<file path="src/rtl/hazard_forward_unit_pkg.sv">
// ---------------------------------------------------------------------------
// hazard_forward_unit_pkg
//   Shared definitions for the EX-stage operand forwarding path.
//   The hazard/forward unit uses these, and so does the EX forwarding mux.
//   Contents:
//     REG_W_DEF  - default register-number width (5 for MIPS, 32 registers)
//     FWD_*      - operand-select encodings driven on fa/fb
//     fwd_sel_t  - 2-bit select type
// ---------------------------------------------------------------------------
package hazard_forward_unit_pkg;

  localparam int REG_W_DEF = 5;

  typedef logic [1:0] fwd_sel_t;

  // Operand comes from the ID/EX register-file read.
  localparam fwd_sel_t FWD_NONE  = 2'b00;
  // Operand comes from the MEM/WB result.
  localparam fwd_sel_t FWD_MEMWB = 2'b01;
  // Operand comes from the EX/MEM result.
  localparam fwd_sel_t FWD_EXMEM = 2'b10;

endpackage

</file>
<file path="src/rtl/hazard_forward_unit_fwd_select.sv">
// ---------------------------------------------------------------------------
// fwd_select
//   Purely combinational forwarding-source selection for one EX operand.
//   The younger producer (EX/MEM) wins over the older one (MEM/WB).
//   Register 0 is hard-wired to zero, so it is never forwarded.
//   Ports:
//     srcReg     in  REG_W  source register of the instruction in ID/EX
//     emRd       in  REG_W  EX/MEM destination register
//     emRegWrite in  1      EX/MEM writes the register file
//     mwRd       in  REG_W  MEM/WB destination register
//     mwRegWrite in  1      MEM/WB writes the register file
//     sel        out 2      FWD_NONE / FWD_MEMWB / FWD_EXMEM (11 never driven)
// ---------------------------------------------------------------------------
module fwd_select
  import hazard_forward_unit_pkg::*;
#(
  parameter int REG_W = REG_W_DEF
) (
  input  logic [REG_W-1:0] srcReg,
  input  logic [REG_W-1:0] emRd,
  input  logic             emRegWrite,
  input  logic [REG_W-1:0] mwRd,
  input  logic             mwRegWrite,
  output logic [1:0]       sel
);

  logic emHit;
  logic mwHit;

  always_comb begin
    emHit = emRegWrite && (emRd != '0) && (emRd == srcReg);
    mwHit = mwRegWrite && (mwRd != '0) && (mwRd == srcReg);
    sel   = FWD_NONE;
    if (emHit) begin
      sel = FWD_EXMEM;
    end else if (mwHit) begin
      sel = FWD_MEMWB;
    end
  end

endmodule

</file>
<file path="src/rtl/hazard_forward_unit.sv">
// ---------------------------------------------------------------------------
// hazard_forward_unit
//   Holds the register-destination/control view of the ID/EX, EX/MEM and
//   MEM/WB stages, drives the EX forwarding selects, and detects load-use
//   hazards. On a load-use hazard it holds PC and IF/ID for one cycle and
//   turns the ID/EX entry into a bubble.
//   Ports:
//     clk, rst_n        clock, asynchronous active-low reset
//     dec_valid         decode holds a real instruction
//     dec_rs, dec_rt    decoded source registers
//     dec_rd            final destination (after RegDst)
//     dec_uses_rt       instruction reads rt as a source
//     dec_reg_write     instruction writes the register file
//     dec_mem_read      instruction is a load
//     flush             squash the decode instruction (taken branch/jump)
//     stall             hold PC and IF/ID this cycle
//     fa, fb            operand A/B forwarding selects
//     ie_rs, ie_rt      ID/EX source registers
//     em_rd, mw_rd      EX/MEM and MEM/WB destinations
//     em_reg_write,
//     mw_reg_write      stage write enables
//     stall_count       saturating count of stall cycles
//   Stage suffixes: _p0 = ID/EX, _p1 = EX/MEM, _p2 = MEM/WB.
// ---------------------------------------------------------------------------
module hazard_forward_unit
  import hazard_forward_unit_pkg::*;
#(
  parameter int REG_W = REG_W_DEF,
  parameter int CNT_W = 16
) (
  input  logic             clk,
  input  logic             rst_n,
  input  logic             dec_valid,
  input  logic [REG_W-1:0] dec_rs,
  input  logic [REG_W-1:0] dec_rt,
  input  logic [REG_W-1:0] dec_rd,
  input  logic             dec_uses_rt,
  input  logic             dec_reg_write,
  input  logic             dec_mem_read,
  input  logic             flush,
  output logic             stall,
  output logic [1:0]       fa,
  output logic [1:0]       fb,
  output logic [REG_W-1:0] ie_rs,
  output logic [REG_W-1:0] ie_rt,
  output logic [REG_W-1:0] em_rd,
  output logic [REG_W-1:0] mw_rd,
  output logic             em_reg_write,
  output logic             mw_reg_write,
  output logic [CNT_W-1:0] stall_count
);

  // ID/EX record
  logic [REG_W-1:0] rs_p0;
  logic [REG_W-1:0] rt_p0;
  logic [REG_W-1:0] rd_p0;
  logic             regWrite_p0;
  logic             memRead_p0;
  // EX/MEM record
  logic [REG_W-1:0] rd_p1;
  logic             regWrite_p1;
  // MEM/WB record
  logic [REG_W-1:0] rd_p2;
  logic             regWrite_p2;

  logic             rsDepends;
  logic             rtDepends;
  logic             stallNow;
  logic             loadBubble;
  logic [CNT_W-1:0] stallCnt;

  function automatic logic [CNT_W-1:0] satInc(input logic [CNT_W-1:0] v);
    if (&v) begin
      return v;
    end
    return v + 1'b1;
  endfunction

  // Load-use detection: the load in ID/EX has its data only after MEM,
  // so a consumer in decode must wait one cycle. A flushed decode slot is
  // squashed anyway, so it never needs to stall.
  always_comb begin
    rsDepends  = (rd_p0 == dec_rs);
    rtDepends  = dec_uses_rt && (rd_p0 == dec_rt);
    stallNow   = !flush && dec_valid && memRead_p0 && (rd_p0 != '0) &&
                 (rsDepends || rtDepends);
    loadBubble = flush || stallNow || !dec_valid;
  end

  // ---- decode -> ID/EX (p0) ----
  always_ff @(posedge clk or negedge rst_n) begin
    if (!rst_n) begin
      rs_p0       <= '0;
      rt_p0       <= '0;
      rd_p0       <= '0;
      regWrite_p0 <= 1'b0;
      memRead_p0  <= 1'b0;
    end else if (loadBubble) begin
      rs_p0       <= '0;
      rt_p0       <= '0;
      rd_p0       <= '0;
      regWrite_p0 <= 1'b0;
      memRead_p0  <= 1'b0;
    end else begin
      rs_p0       <= dec_rs;
      // An unused rt must not match any producer, so it is parked on $0.
      rt_p0       <= dec_uses_rt ? dec_rt : '0;
      rd_p0       <= dec_rd;
      regWrite_p0 <= dec_reg_write;
      memRead_p0  <= dec_mem_read;
    end
  end

  // ---- ID/EX -> EX/MEM (p1) -> MEM/WB (p2), never stalled ----
  always_ff @(posedge clk or negedge rst_n) begin
    if (!rst_n) begin
      rd_p1       <= '0;
      regWrite_p1 <= 1'b0;
      rd_p2       <= '0;
      regWrite_p2 <= 1'b0;
    end else begin
      rd_p1       <= rd_p0;
      regWrite_p1 <= regWrite_p0;
      rd_p2       <= rd_p1;
      regWrite_p2 <= regWrite_p1;
    end
  end

  always_ff @(posedge clk or negedge rst_n) begin
    if (!rst_n) begin
      stallCnt <= '0;
    end else if (stallNow) begin
      stallCnt <= satInc(stallCnt);
    end
  end

  fwd_select #(.REG_W(REG_W)) uFwdA (
    .srcReg     (rs_p0),
    .emRd       (rd_p1),
    .emRegWrite (regWrite_p1),
    .mwRd       (rd_p2),
    .mwRegWrite (regWrite_p2),
    .sel        (fa)
  );

  fwd_select #(.REG_W(REG_W)) uFwdB (
    .srcReg     (rt_p0),
    .emRd       (rd_p1),
    .emRegWrite (regWrite_p1),
    .mwRd       (rd_p2),
    .mwRegWrite (regWrite_p2),
    .sel        (fb)
  );

  assign stall        = stallNow;
  assign ie_rs        = rs_p0;
  assign ie_rt        = rt_p0;
  assign em_rd        = rd_p1;
  assign mw_rd        = rd_p2;
  assign em_reg_write = regWrite_p1;
  assign mw_reg_write = regWrite_p2;
  assign stall_count  = stallCnt;

endmodule

</file>
<file path="config.mk">
export PLATFORM = asap7
export DESIGN_NAME = hazard_forward_unit
export DESIGN_NICKNAME = d
export VERILOG_FILES = /design/src/rtl/hazard_forward_unit_pkg.sv /design/src/rtl/hazard_forward_unit_fwd_select.sv /design/src/rtl/hazard_forward_unit.sv
export SDC_FILE = /design/constraint.sdc
export NUM_CORES = 1
export LEC_CHECK = 0
export BUFFER_PORTS_ARGS = -buffer_cell BUFx3_ASAP7_75t_R
export CORE_MARGIN = 0.75
export CORE_UTILIZATION = 35
export CORNER = BC
export DETAILED_ROUTE_END_ITERATION = 12
export PLACE_DENSITY_LB_ADDON = 0.2
export SETUP_SLACK_MARGIN = 2.0
export SYNTH_ARGS = -nofsm -noshare
export SYNTH_HDL_FRONTEND = slang
export SYNTH_SLANG_ARGS = --single-unit
</file>
<file path="constraint.sdc">
# times in ps, capacitances in fF
create_clock -name clk -period 300 [get_ports clk]
set_clock_uncertainty 10 [all_clocks]
set_input_delay 45 -clock clk [delete_from_list [all_inputs] [get_ports clk]]
set_output_delay 45 -clock clk [all_outputs]
set_load 1 [all_outputs]
</file>
==> impl_metrics.env, run 1 <==
export IMPL_synthTopCellsByArea="DFFASRHQNx1 48%, XNOR2x2 13%, INVx1 5.6%"
export IMPL_seqPwrFrac=0.448
export IMPL_ys_top_cells_by_count="46 x INVx1, 45 x DFFASRHQNx1, 29 x XNOR2x2, 18 x OR3x1, 11 x OR4x1"
export IMPL_cap_violations=0
export IMPL_nFillCells=526
export IMPL_arrival_ps=225
export IMPL_place_detailed_hpwl_um=495
export IMPL_initial_core_util=0.356
export IMPL_grt_pass1_wl_mm=1.02
export IMPL_total_power_uw=332
export IMPL_h_tree_depth=2
export IMPL_synth_area_um2=35.9
export IMPL_rsz0062_at_grt="false"
export IMPL_clock_latency_ps=42
export IMPL_cts_buffers=5
export IMPL_max_slew_margin_rel=0.630
export IMPL_power_frac_clock=0.330
export IMPL_drv_slew=0
export IMPL_grt_overflow=0
export IMPL_worstPathCellList="XNOR2x2, OR5x1, OA21x2, NOR2x1, BUFx3"
export IMPL_swShare=0.349
export IMPL_hold_slack_ps=4.33
export IMPL_outcome="complete, no violations"
export IMPL_syn_area_per_cell_um2=0.160
export IMPL_p_leak_nw=24.1
export IMPL_final_util=0.458
export IMPL_ir_drop_uv=1840
export IMPL_worstPathMaxFanout=18
export IMPL_cts_buffer_depth=2
export IMPL_grtUsageTotal=0.0589
export IMPL_path_clk_slew_ps=32
export IMPL_crit_slowest_cell="DFFASRHQNx1"
export IMPL_grt_max_degree=46
export IMPL_worstMarginPinSlew_ps=118
export IMPL_synth_simple_area_share=0.212
export IMPL_synth_compound_area_frac=0.0211
export IMPL_die_h_um=11.6
export IMPL_hold_viol=0
export IMPL_yosys_warnings=1
export IMPL_ios=65
export IMPL_yosys_area_top_type="DFFASRHQNx1"
export IMPL_power_frac_comb=0.223
export IMPL_drive_gt1_frac=0.408
export IMPL_gp_congestion=0.539
export IMPL_worstSetupStartpointType="flip-flop"
export IMPL_min_period_ps=280
export IMPL_worst_slack_ps=19.7
export IMPL_synthFlopType="DFFASRHQNx1"
export IMPL_wirelength_um=631
export IMPL_p_int_uw=216
export IMPL_cts_resized=0
export IMPL_num_rows=37
export IMPL_cts_sinks=45
export IMPL_hold_class="in2reg"
export IMPL_cp_slowest_stage_delay_ps=57
export IMPL_max_freq_mhz=3570
export IMPL_tns_ps=0
export IMPL_yosysMostFrequentCell="INVx1"
export IMPL_area_growth_pct=28.6
export IMPL_drc=0
export IMPL_antenna_cells=0
export IMPL_period_share=0.934
export IMPL_synthXorXnorAreaFrac=0.200
export IMPL_synth_comb_area_leader="simple AND/OR/NAND/NOR gates"
export IMPL_ant_nets=0
export IMPL_via_per_inst=5.40
export IMPL_yosysTopAreaCellShare=0.475
export IMPL_synth_adder_area_share=0
export IMPL_place_ws_ps=56.8
export IMPL_core_area_um2=101
export IMPL_post_cts_setup_buffers=0
export IMPL_avgRoutedWirePerCell_um=1.50
export IMPL_power_switching_uw=116
export IMPL_setup_viol=0
export IMPL_synth_yosys_seq_area_share=0.475
export IMPL_dieArea_um2=135
export IMPL_endpoint_kind="primary output"
export IMPL_required_ps=245
export IMPL_root_buffer="BUFx2"
export IMPL_grt_pass1_vias=2226
export IMPL_cts_tree="done"
export IMPL_vias=2277
export IMPL_setup_worst_path_class="reg2out"
export IMPL_ys_types=27
export IMPL_fin_nets=369
export IMPL_hold_buffers=12
export IMPL_initialDrtViolationCount=47
export IMPL_power_density_nw_per_um2=7180
export IMPL_port_buffers=64
export IMPL_die_w_um=11.6
export IMPL_crit_buf_inv=1
export IMPL_synth_seq_cells=45
export IMPL_cp_top_family="flip-flops"
export IMPL_drt_pass1_iter_count=3
export IMPL_ys_async_sr_fraction=1.00
export IMPL_postSynthCellCount=225
## path summary, 6_finish.rpt
| kind | slack (ps) | startpoint | end | cells after the start |
|---|---|---|---|---|
| max in group asynchronous | 234 | rst_n | stall_count[4] | 2 |
| min in group asynchronous | 8 | rst_n | em_reg_write | 2 |
| setup reg to reg | 49 | rd_p0[4] | stall_count[7] | 5 |
| hold reg to reg | 19 | regWrite_p0 | em_reg_write | 1 |
| hold / removal | 4 | dec_uses_rt | ie_rt[4] | 2 |
| setup / recovery | 20 | rd_p0[3] | stall | 5 |
## metrics by stage
stage	instances	cell area [um^2]
2_1_floorplan	269	37.8
3_3_place_gp	397	44.3
3_5_place_dp	397	44.3
4_1_cts	417	45.8
5_1_grt	422	46.2
6_report	422	46.2
## final cells by class
type | count | area [um^2] | area share
repair buffers | 81 | 6.84 | 0.148
flip-flops and latches | 45 | 17.1 | 0.369
multi-input cells | 123 | 15.5 | 0.336
clock inverters | 2 | 0.175 | 0.00379
tie cells | 45 | 1.97 | 0.0426
inverters | 46 | 2.01 | 0.0436
well taps | 74 | 2.16 | 0.0467
clock buffers | 6 | 0.437 | 0.00947
## placed cells by master, fill, tap and decap left out, drive strengths merged, types with 7 or more instances in the layout
cell	count
TIEHI	45
AND3	10
OR4	11
AND2	12
XNOR2	37
BUF	87
XOR2	7
OR3	18
DFFASRHQN	45
INV	48
## sequential cells by signal, summed over array words and instances (netlist names)
name and cells:
mw_reg_write 1, memRead_p0 1, ie_rs 5, regWrite_p0 1, em_rd 5, ie_rt 5, em_reg_write 1, rd_p0 5
stall_count 16, mw_rd 5
## kinds of logic (layout without fill, tap and decap cells)
group / Yosys count / count (layout)
AO/OA/AOI/OAI: 6 / 6
XOR/XNOR: 44 / 44
buffers and inverters: 56 / 135
flip-flops: 45 / 45
other: 1 / 45
AND/OR/NAND/NOR: 73 / 73
## power by group through the flow
stage | combinational [mW] | sequential (mW) | clock (mW)
finish | 0.0739 | 0.148 | 0.109
global route | 0.0774 | 0.149 | 0.119
CTS | 0.0729 | 0.149 | 0.113
detailed placement | 0.0693 | 0.153 | 0
global placement | 0.0690 | 0.153 | 0
floorplan | 0.0472 | 0.152 | 0
## metal layers
layer / track usage / vias to the layer above / wire length (um)
M5: 0.0276 / 0 / 39
M4: 0.0216 / 42 / 50
M6: 0 / 0 / 0
M2: 0.127 / 1208 / 245
M3: 0.115 / 131 / 296
M1: - / 896 / -
M7: 0 / - / 0
Power figures use the tool's default switching activity.
==> inputs of run 2 (changes only) <==
--- a/config.mk
+++ b/config.mk
@@ -9,8 +9,9 @@
 export CORE_MARGIN = 0.75
 export CORE_UTILIZATION = 35
 export CORNER = BC
+export CTS_CLUSTER_SIZE = 8
 export DETAILED_ROUTE_END_ITERATION = 12
-export PLACE_DENSITY_LB_ADDON = 0.2
+export PLACE_DENSITY = 0.61
 export SETUP_SLACK_MARGIN = 2.0
 export SYNTH_ARGS = -nofsm -noshare
 export SYNTH_HDL_FRONTEND = slang
==> run 2 against run 1 <==
Effect of this change: sequential share of layout area decreased by 0.12 points; clock power about the same; critical path depth unchanged; clock-buffer cell count unchanged; core utilization up 0.14 points; maximum frequency increased by 1.2%; setup slack gained 3.3 ps; routed wire length decreased by 3.3%; critical endpoint unchanged.
==> impl_metrics.env, run 2 (synthesis gave the netlist of run 1 again) <==
export IMPL_wl_m4_um=42
export IMPL_die_w_um=11.6
export IMPL_required_ps=245
export IMPL_place_ws_ps=56.9
export IMPL_p_leak_nw=24.2
export IMPL_dieArea_um2=135
export IMPL_root_buffer="BUFx2"
export IMPL_final_util=0.459
export IMPL_path_clk_slew_ps=32
export IMPL_final_common_cell="BUFx3"
export IMPL_post_cts_setup_buffers=0
export IMPL_rrSetupSlack_ps=50
export IMPL_grt_overflow=0
export IMPL_arrival_ps=222
export IMPL_worstSetupStartpointType="flip-flop"
export IMPL_grt_pass1_wl_um=988
export IMPL_reg2reg_from="rd_p0[4]"
export IMPL_port_buffers=64
export IMPL_cts_buffers=5
export IMPL_setup_viol=0
export IMPL_num_rows=37
export IMPL_outcome="complete, no violations"
export IMPL_gp_congestion=0.520
export IMPL_drt_pass1_iter_count=2
export IMPL_cts_sinks=45
export IMPL_drive_gt1_frac=0.411
export IMPL_initial_core_util=0.356
export IMPL_period_share=0.923
export IMPL_vias=2324
export IMPL_swShare=0.349
export IMPL_max_slew_margin_rel=0.675
export IMPL_cts_tree="done"
export IMPL_avgRoutedWirePerCell_um=1.44
export IMPL_ios=65
export IMPL_place_detailed_hpwl_um=482
export IMPL_core_area_um2=101
export IMPL_wirelength_um=610
export IMPL_drt_m2_wl_um=229
export IMPL_endpoint_kind="primary output"
export IMPL_seqPwrFrac=0.447
export IMPL_setup_worst_path_class="reg2out"
export IMPL_crit_slowest_cell="DFFASRHQNx1"
export IMPL_die_h_um=11.6
export IMPL_tns_ps=0
export IMPL_ant_nets=0
export IMPL_cts_buffer_depth=2
export IMPL_h_tree_depth=2
export IMPL_post_dp_cell_area_um2=44.3
export IMPL_area_growth_pct=29.0
export IMPL_worst_slack_ps=23.0
export IMPL_cap_violations=0
export IMPL_power_density_nw_per_um2=7170
export IMPL_antenna_cells=0
export IMPL_largest_register_ffs=16
export IMPL_final_cell_mix="64 x BUFx3, 46 x INVx1, 45 x DFFASRHQNx1, 45 x TIEHIx1, 29 x XNOR2x2"
export IMPL_m3WireLength_um=301
export IMPL_power_frac_comb=0.223
export IMPL_fin_nets=371
export IMPL_via_per_inst=5.48
export IMPL_total_power_uw=332
export IMPL_r2r_end="stall_count[7]"
export IMPL_rsz0062_at_grt="false"
export IMPL_power_frac_clock=0.330
export IMPL_grt_pass1_vias=2237
export IMPL_cp_slowest_stage_delay_ps=55
export IMPL_drv_slew=0
export IMPL_grt_max_degree=46
export IMPL_max_freq_mhz=3610
export IMPL_drc=0
export IMPL_p_int_uw=216
export IMPL_worstPathCellList="XNOR2x2, OR5x1, OA21x2, NOR2x1, BUFx3"
export IMPL_worstPathMaxFanout=18
export IMPL_hold_viol=0
export IMPL_grtUsageTotal=0.0569
export IMPL_clock_latency_ps=42
export IMPL_hold_class="in2async"
export IMPL_power_switching_uw=116
export IMPL_worstMarginPinSlew_ps=104
export IMPL_ir_drop_uv=1940
export IMPL_design_area_um2=46.3
export IMPL_min_period_ps=277
export IMPL_reg2reg_depth=5
export IMPL_initialDrtViolationCount=64
run 2: cell count changes in the layout (fill, tap and decap cells not counted):
cell   delta
BUFx2     +2
run 2: repair_timing:
action / 4_1_cts / 5_1_grt
resized for setup: 0 / 0
hold buffers: 12 / 7
endpoints found under the hold margin: 12 / 13
run 2: how the worst max path moves through the flow:
| stage | from | to | slack, ps | cells past startpoint |
|---|---|---|---|---|
| floorplan | stall_count[0] | stall_count[8] | 83 | 7 |
| global placement | rd_p0[4] | stall_count[7] | 60 | 5 |
| detailed placement | rd_p0[4] | stall_count[7] | 57 | 5 |
| CTS | rd_p0[3] | stall | 21 | 5 |
| global route | rd_p0[3] | stall | 13 | 5 |
| finish | rd_p0[3] | stall | 23 | 5 |
run 2: power by group through the flow:
stage,Sequential (mW),Clock [mW],Combinational [mW]
3_5_place_dp,0.153,0,0.0690
5_1_grt,0.149,0.119,0.0776
3_3_place_gp,0.153,0,0.0687
4_1_cts,0.149,0.113,0.0726
6_report,0.148,0.110,0.0741
2_1_floorplan,0.152,0,0.0472
run 2: layout make-up:
| type | instances | area [um^2] |
|---|---|---|
| tie cells | 45 | 1.97 |
| flip-flops and latches | 45 | 17.1 |
| clock inverters | 2 | 0.175 |
| inverters | 46 | 2.01 |
| clock buffers | 6 | 0.437 |
| well taps | 74 | 2.16 |
| multi-input cells | 123 | 15.5 |
| fillers | 517 | 54.5 |
| repair buffers | 83 | 6.98 |
run 2: routing by layer:
| layer | vias up | share of wire | global-route usage |
|---|---|---|---|
| M7 | - | 0 | 0 |
| M6 | 0 | 0 | 0 |
| M5 | 0 | 0.059 | 0.0261 |
| M4 | 45 | 0.069 | 0.0201 |
| M3 | 131 | 0.49 | 0.113 |
| M2 | 1248 | 0.38 | 0.121 |
| M1 | 900 | - | - |
run 2: through the flow:
stage,cells,hold WS (ps)
2_1_floorplan,269,18.1
3_3_place_gp,397,20.9
3_5_place_dp,397,21.5
4_1_cts,417,1.42
5_1_grt,424,7.59
6_report,424,8.83
run 2: worst max-delay path: cells and delay by family, from the launching register on:
family	cells	cell delay, ps
AO/OA/AOI/OAI	1	29
XOR/XNOR	1	28
buffers and inverters	1	17
flip-flops	1	55
AND/OR/NAND/NOR	2	47
==> inputs of run 3 (changes only) <==
--- a/config.mk
+++ b/config.mk
@@ -6,7 +6,6 @@
 export NUM_CORES = 1
 export LEC_CHECK = 0
 export BUFFER_PORTS_ARGS = -buffer_cell BUFx3_ASAP7_75t_R
-export CORE_MARGIN = 0.75
 export CORE_UTILIZATION = 35
 export CORNER = BC
 export CTS_CLUSTER_SIZE = 8
==> constraint.sdc (replaced) <==
# times in ps, capacitances in fF
create_clock -name clk -period 280 [get_ports clk]
set_clock_uncertainty 10 [all_clocks]
set_input_delay 42 -clock clk [delete_from_list [all_inputs] [get_ports clk]]
set_output_delay 42 -clock clk [all_outputs]
set_load 1 [all_outputs]
==> run 3 against run 2 <==
Effect of this change: hold slack lost 6.3 ps; core utilization increased by 0.68 points; global-route usage fell by 0.17 points; combinational power is 10% higher; routed wire length is 5.2% higher; clock power rose by 9%.
==> impl_metrics.env, run 3 (synthesis gave the netlist of run 1 again) <==
export IMPL_outcome="complete, no violations"
export IMPL_grt_pass1_wl_mm=1.06
export IMPL_cp_slowest_stage_delay_ps=55
export IMPL_rsz0062_at_grt="false"
export IMPL_period_share=0.961
export IMPL_power_density_nw_per_um2=7660
export IMPL_wirelength_um=642
export IMPL_cts_sinks=45
export IMPL_design_area_um2=47.0
export IMPL_final_cell_mix="71 x BUFx3, 46 x INVx1, 45 x DFFASRHQNx1, 45 x TIEHIx1, 29 x XNOR2x2"
export IMPL_dieArea_um2=147
export IMPL_required_ps=228
export IMPL_port_buffers=64
export IMPL_initial_core_util=0.356
export IMPL_arrival_ps=217
export IMPL_endpoint_kind="primary output"
export IMPL_ios=65
export IMPL_max_slew_margin_rel=0.667
export IMPL_drc=0
export IMPL_clock_latency_ps=41
export IMPL_grt_overflow=0
export IMPL_reg2reg_depth=5
export IMPL_ant_nets=0
export IMPL_area_growth_pct=30.9
export IMPL_gp_congestion=0.505
export IMPL_core_area_um2=101
export IMPL_h_tree_depth=2
export IMPL_worstSetupStartpointType="flip-flop"
export IMPL_hold_depth=2
export IMPL_hold_viol=0
export IMPL_max_freq_mhz=3720
export IMPL_grt_pass1_vias=2304
export IMPL_cts_tree="done"
export IMPL_worstPathCellList="XNOR2x2, OR5x1, OA21x2, NOR2x1, BUFx3"
export IMPL_worstMarginPinSlew_ps=106
export IMPL_die_w_um=12.1
export IMPL_drive_gt1_frac=0.424
export IMPL_multi_input_area_um2=15.6
export IMPL_drt_pass1_iter_count=2
export IMPL_largest_register_ffs=16
export IMPL_seqCellArea_um2=17.1
export IMPL_hold_class="in2reg"
export IMPL_final_common_cell="BUFx3"
export IMPL_tns_ps=0
export IMPL_setup_viol=0
export IMPL_ir_drop_uv=2170
export IMPL_root_buffer="BUFx2"
export IMPL_worstPathMaxFanout=15
export IMPL_place_detailed_hpwl_um=510
export IMPL_crit_slowest_cell="DFFASRHQNx1"
export IMPL_post_dp_cell_area_um2=44.4
export IMPL_num_rows=37
export IMPL_antenna_cells=0
export IMPL_grtUsageTotal=0.0552
export IMPL_initialDrtViolationCount=41
export IMPL_fin_nets=378
export IMPL_cts_buffers=5
export IMPL_cap_violations=0
export IMPL_drv_slew=0
export IMPL_min_period_ps=269
export IMPL_die_h_um=12.1
export IMPL_vias=2282
export IMPL_p_leak_nw=25.4
export IMPL_setup_worst_path_class="reg2out"
export IMPL_path_clk_slew_ps=30
export IMPL_cts_buffer_depth=2
export IMPL_nFillCells=520
export IMPL_avgRoutedWirePerCell_um=1.49
export IMPL_grt_max_degree=46
export IMPL_via_per_inst=5.31
## run 3: report_power, final
group          total [mW]  leakage (nW)  switching (mW)  internal, mW
logic              0.0817          20.3          0.0333        0.0483
registers           0.159          4.63         0.00800         0.151
clock network       0.120         0.435          0.0768        0.0428
## run 3: routing by layer
layer	up-vias	global-route usage	wire length, um
M1	913	-	-
M2	1214	0.120	242
M3	112	0.109	314
M4	43	0.0204	49
M5	0	0.0231	35
M6	0	0	0
M7	-	0	0
## run 3: layout make-up
type                       instances  area share
multi-input combinational        123       0.331
clock buffer                       6      0.0115
tie                               45      0.0419
inverter                          46      0.0428
tap                               74      0.0459
sequential                        45       0.363
clock inverter                     1     0.00186
timing repair buffer              90       0.162
## run 3: path summary, 6_finish.rpt
check,start,to,slack (ps)
hold / removal,dec_rs[4],ie_rs[4],3
setup reg to reg,stall_count[0],stall_count[9],39
setup / recovery,rd_p0[3],stall,11
max in group asynchronous,rst_n,stall_count[9],221
hold reg to reg,regWrite_p0,em_reg_write,19
min in group asynchronous,rst_n,mw_reg_write,8
## run 3: timing repair
action	4_1_cts	5_1_grt
setup buffers	0	7
hold buffers	12	6
setup endpoints to repair	0	1
resized for setup	0	2
endpoints found under the hold margin	12	13
## run 3: critical path: cells and delay by family, from the launching register on
family | cells | cell delay, ps
flops | 1 | 55
xor+xnor | 1 | 28
buf+inv | 1 | 15
simple gates | 2 | 47
compound gates | 1 | 26
## run 3: through the flow
stage	std cells	power [mW]	hold slack (ps)	worst slack (ps)	util
after global placement	398	0.238	21.1	45.6	0.440
after CTS	417	0.359	0.272	5.74	0.455
after global routing	430	0.375	0.0813	2.61	0.466
after floorplan	269	0.213	15.1	62.6	-
after detailed placement	398	0.238	21.6	45.2	0.440
final	430	0.360	2.55	10.8	0.466
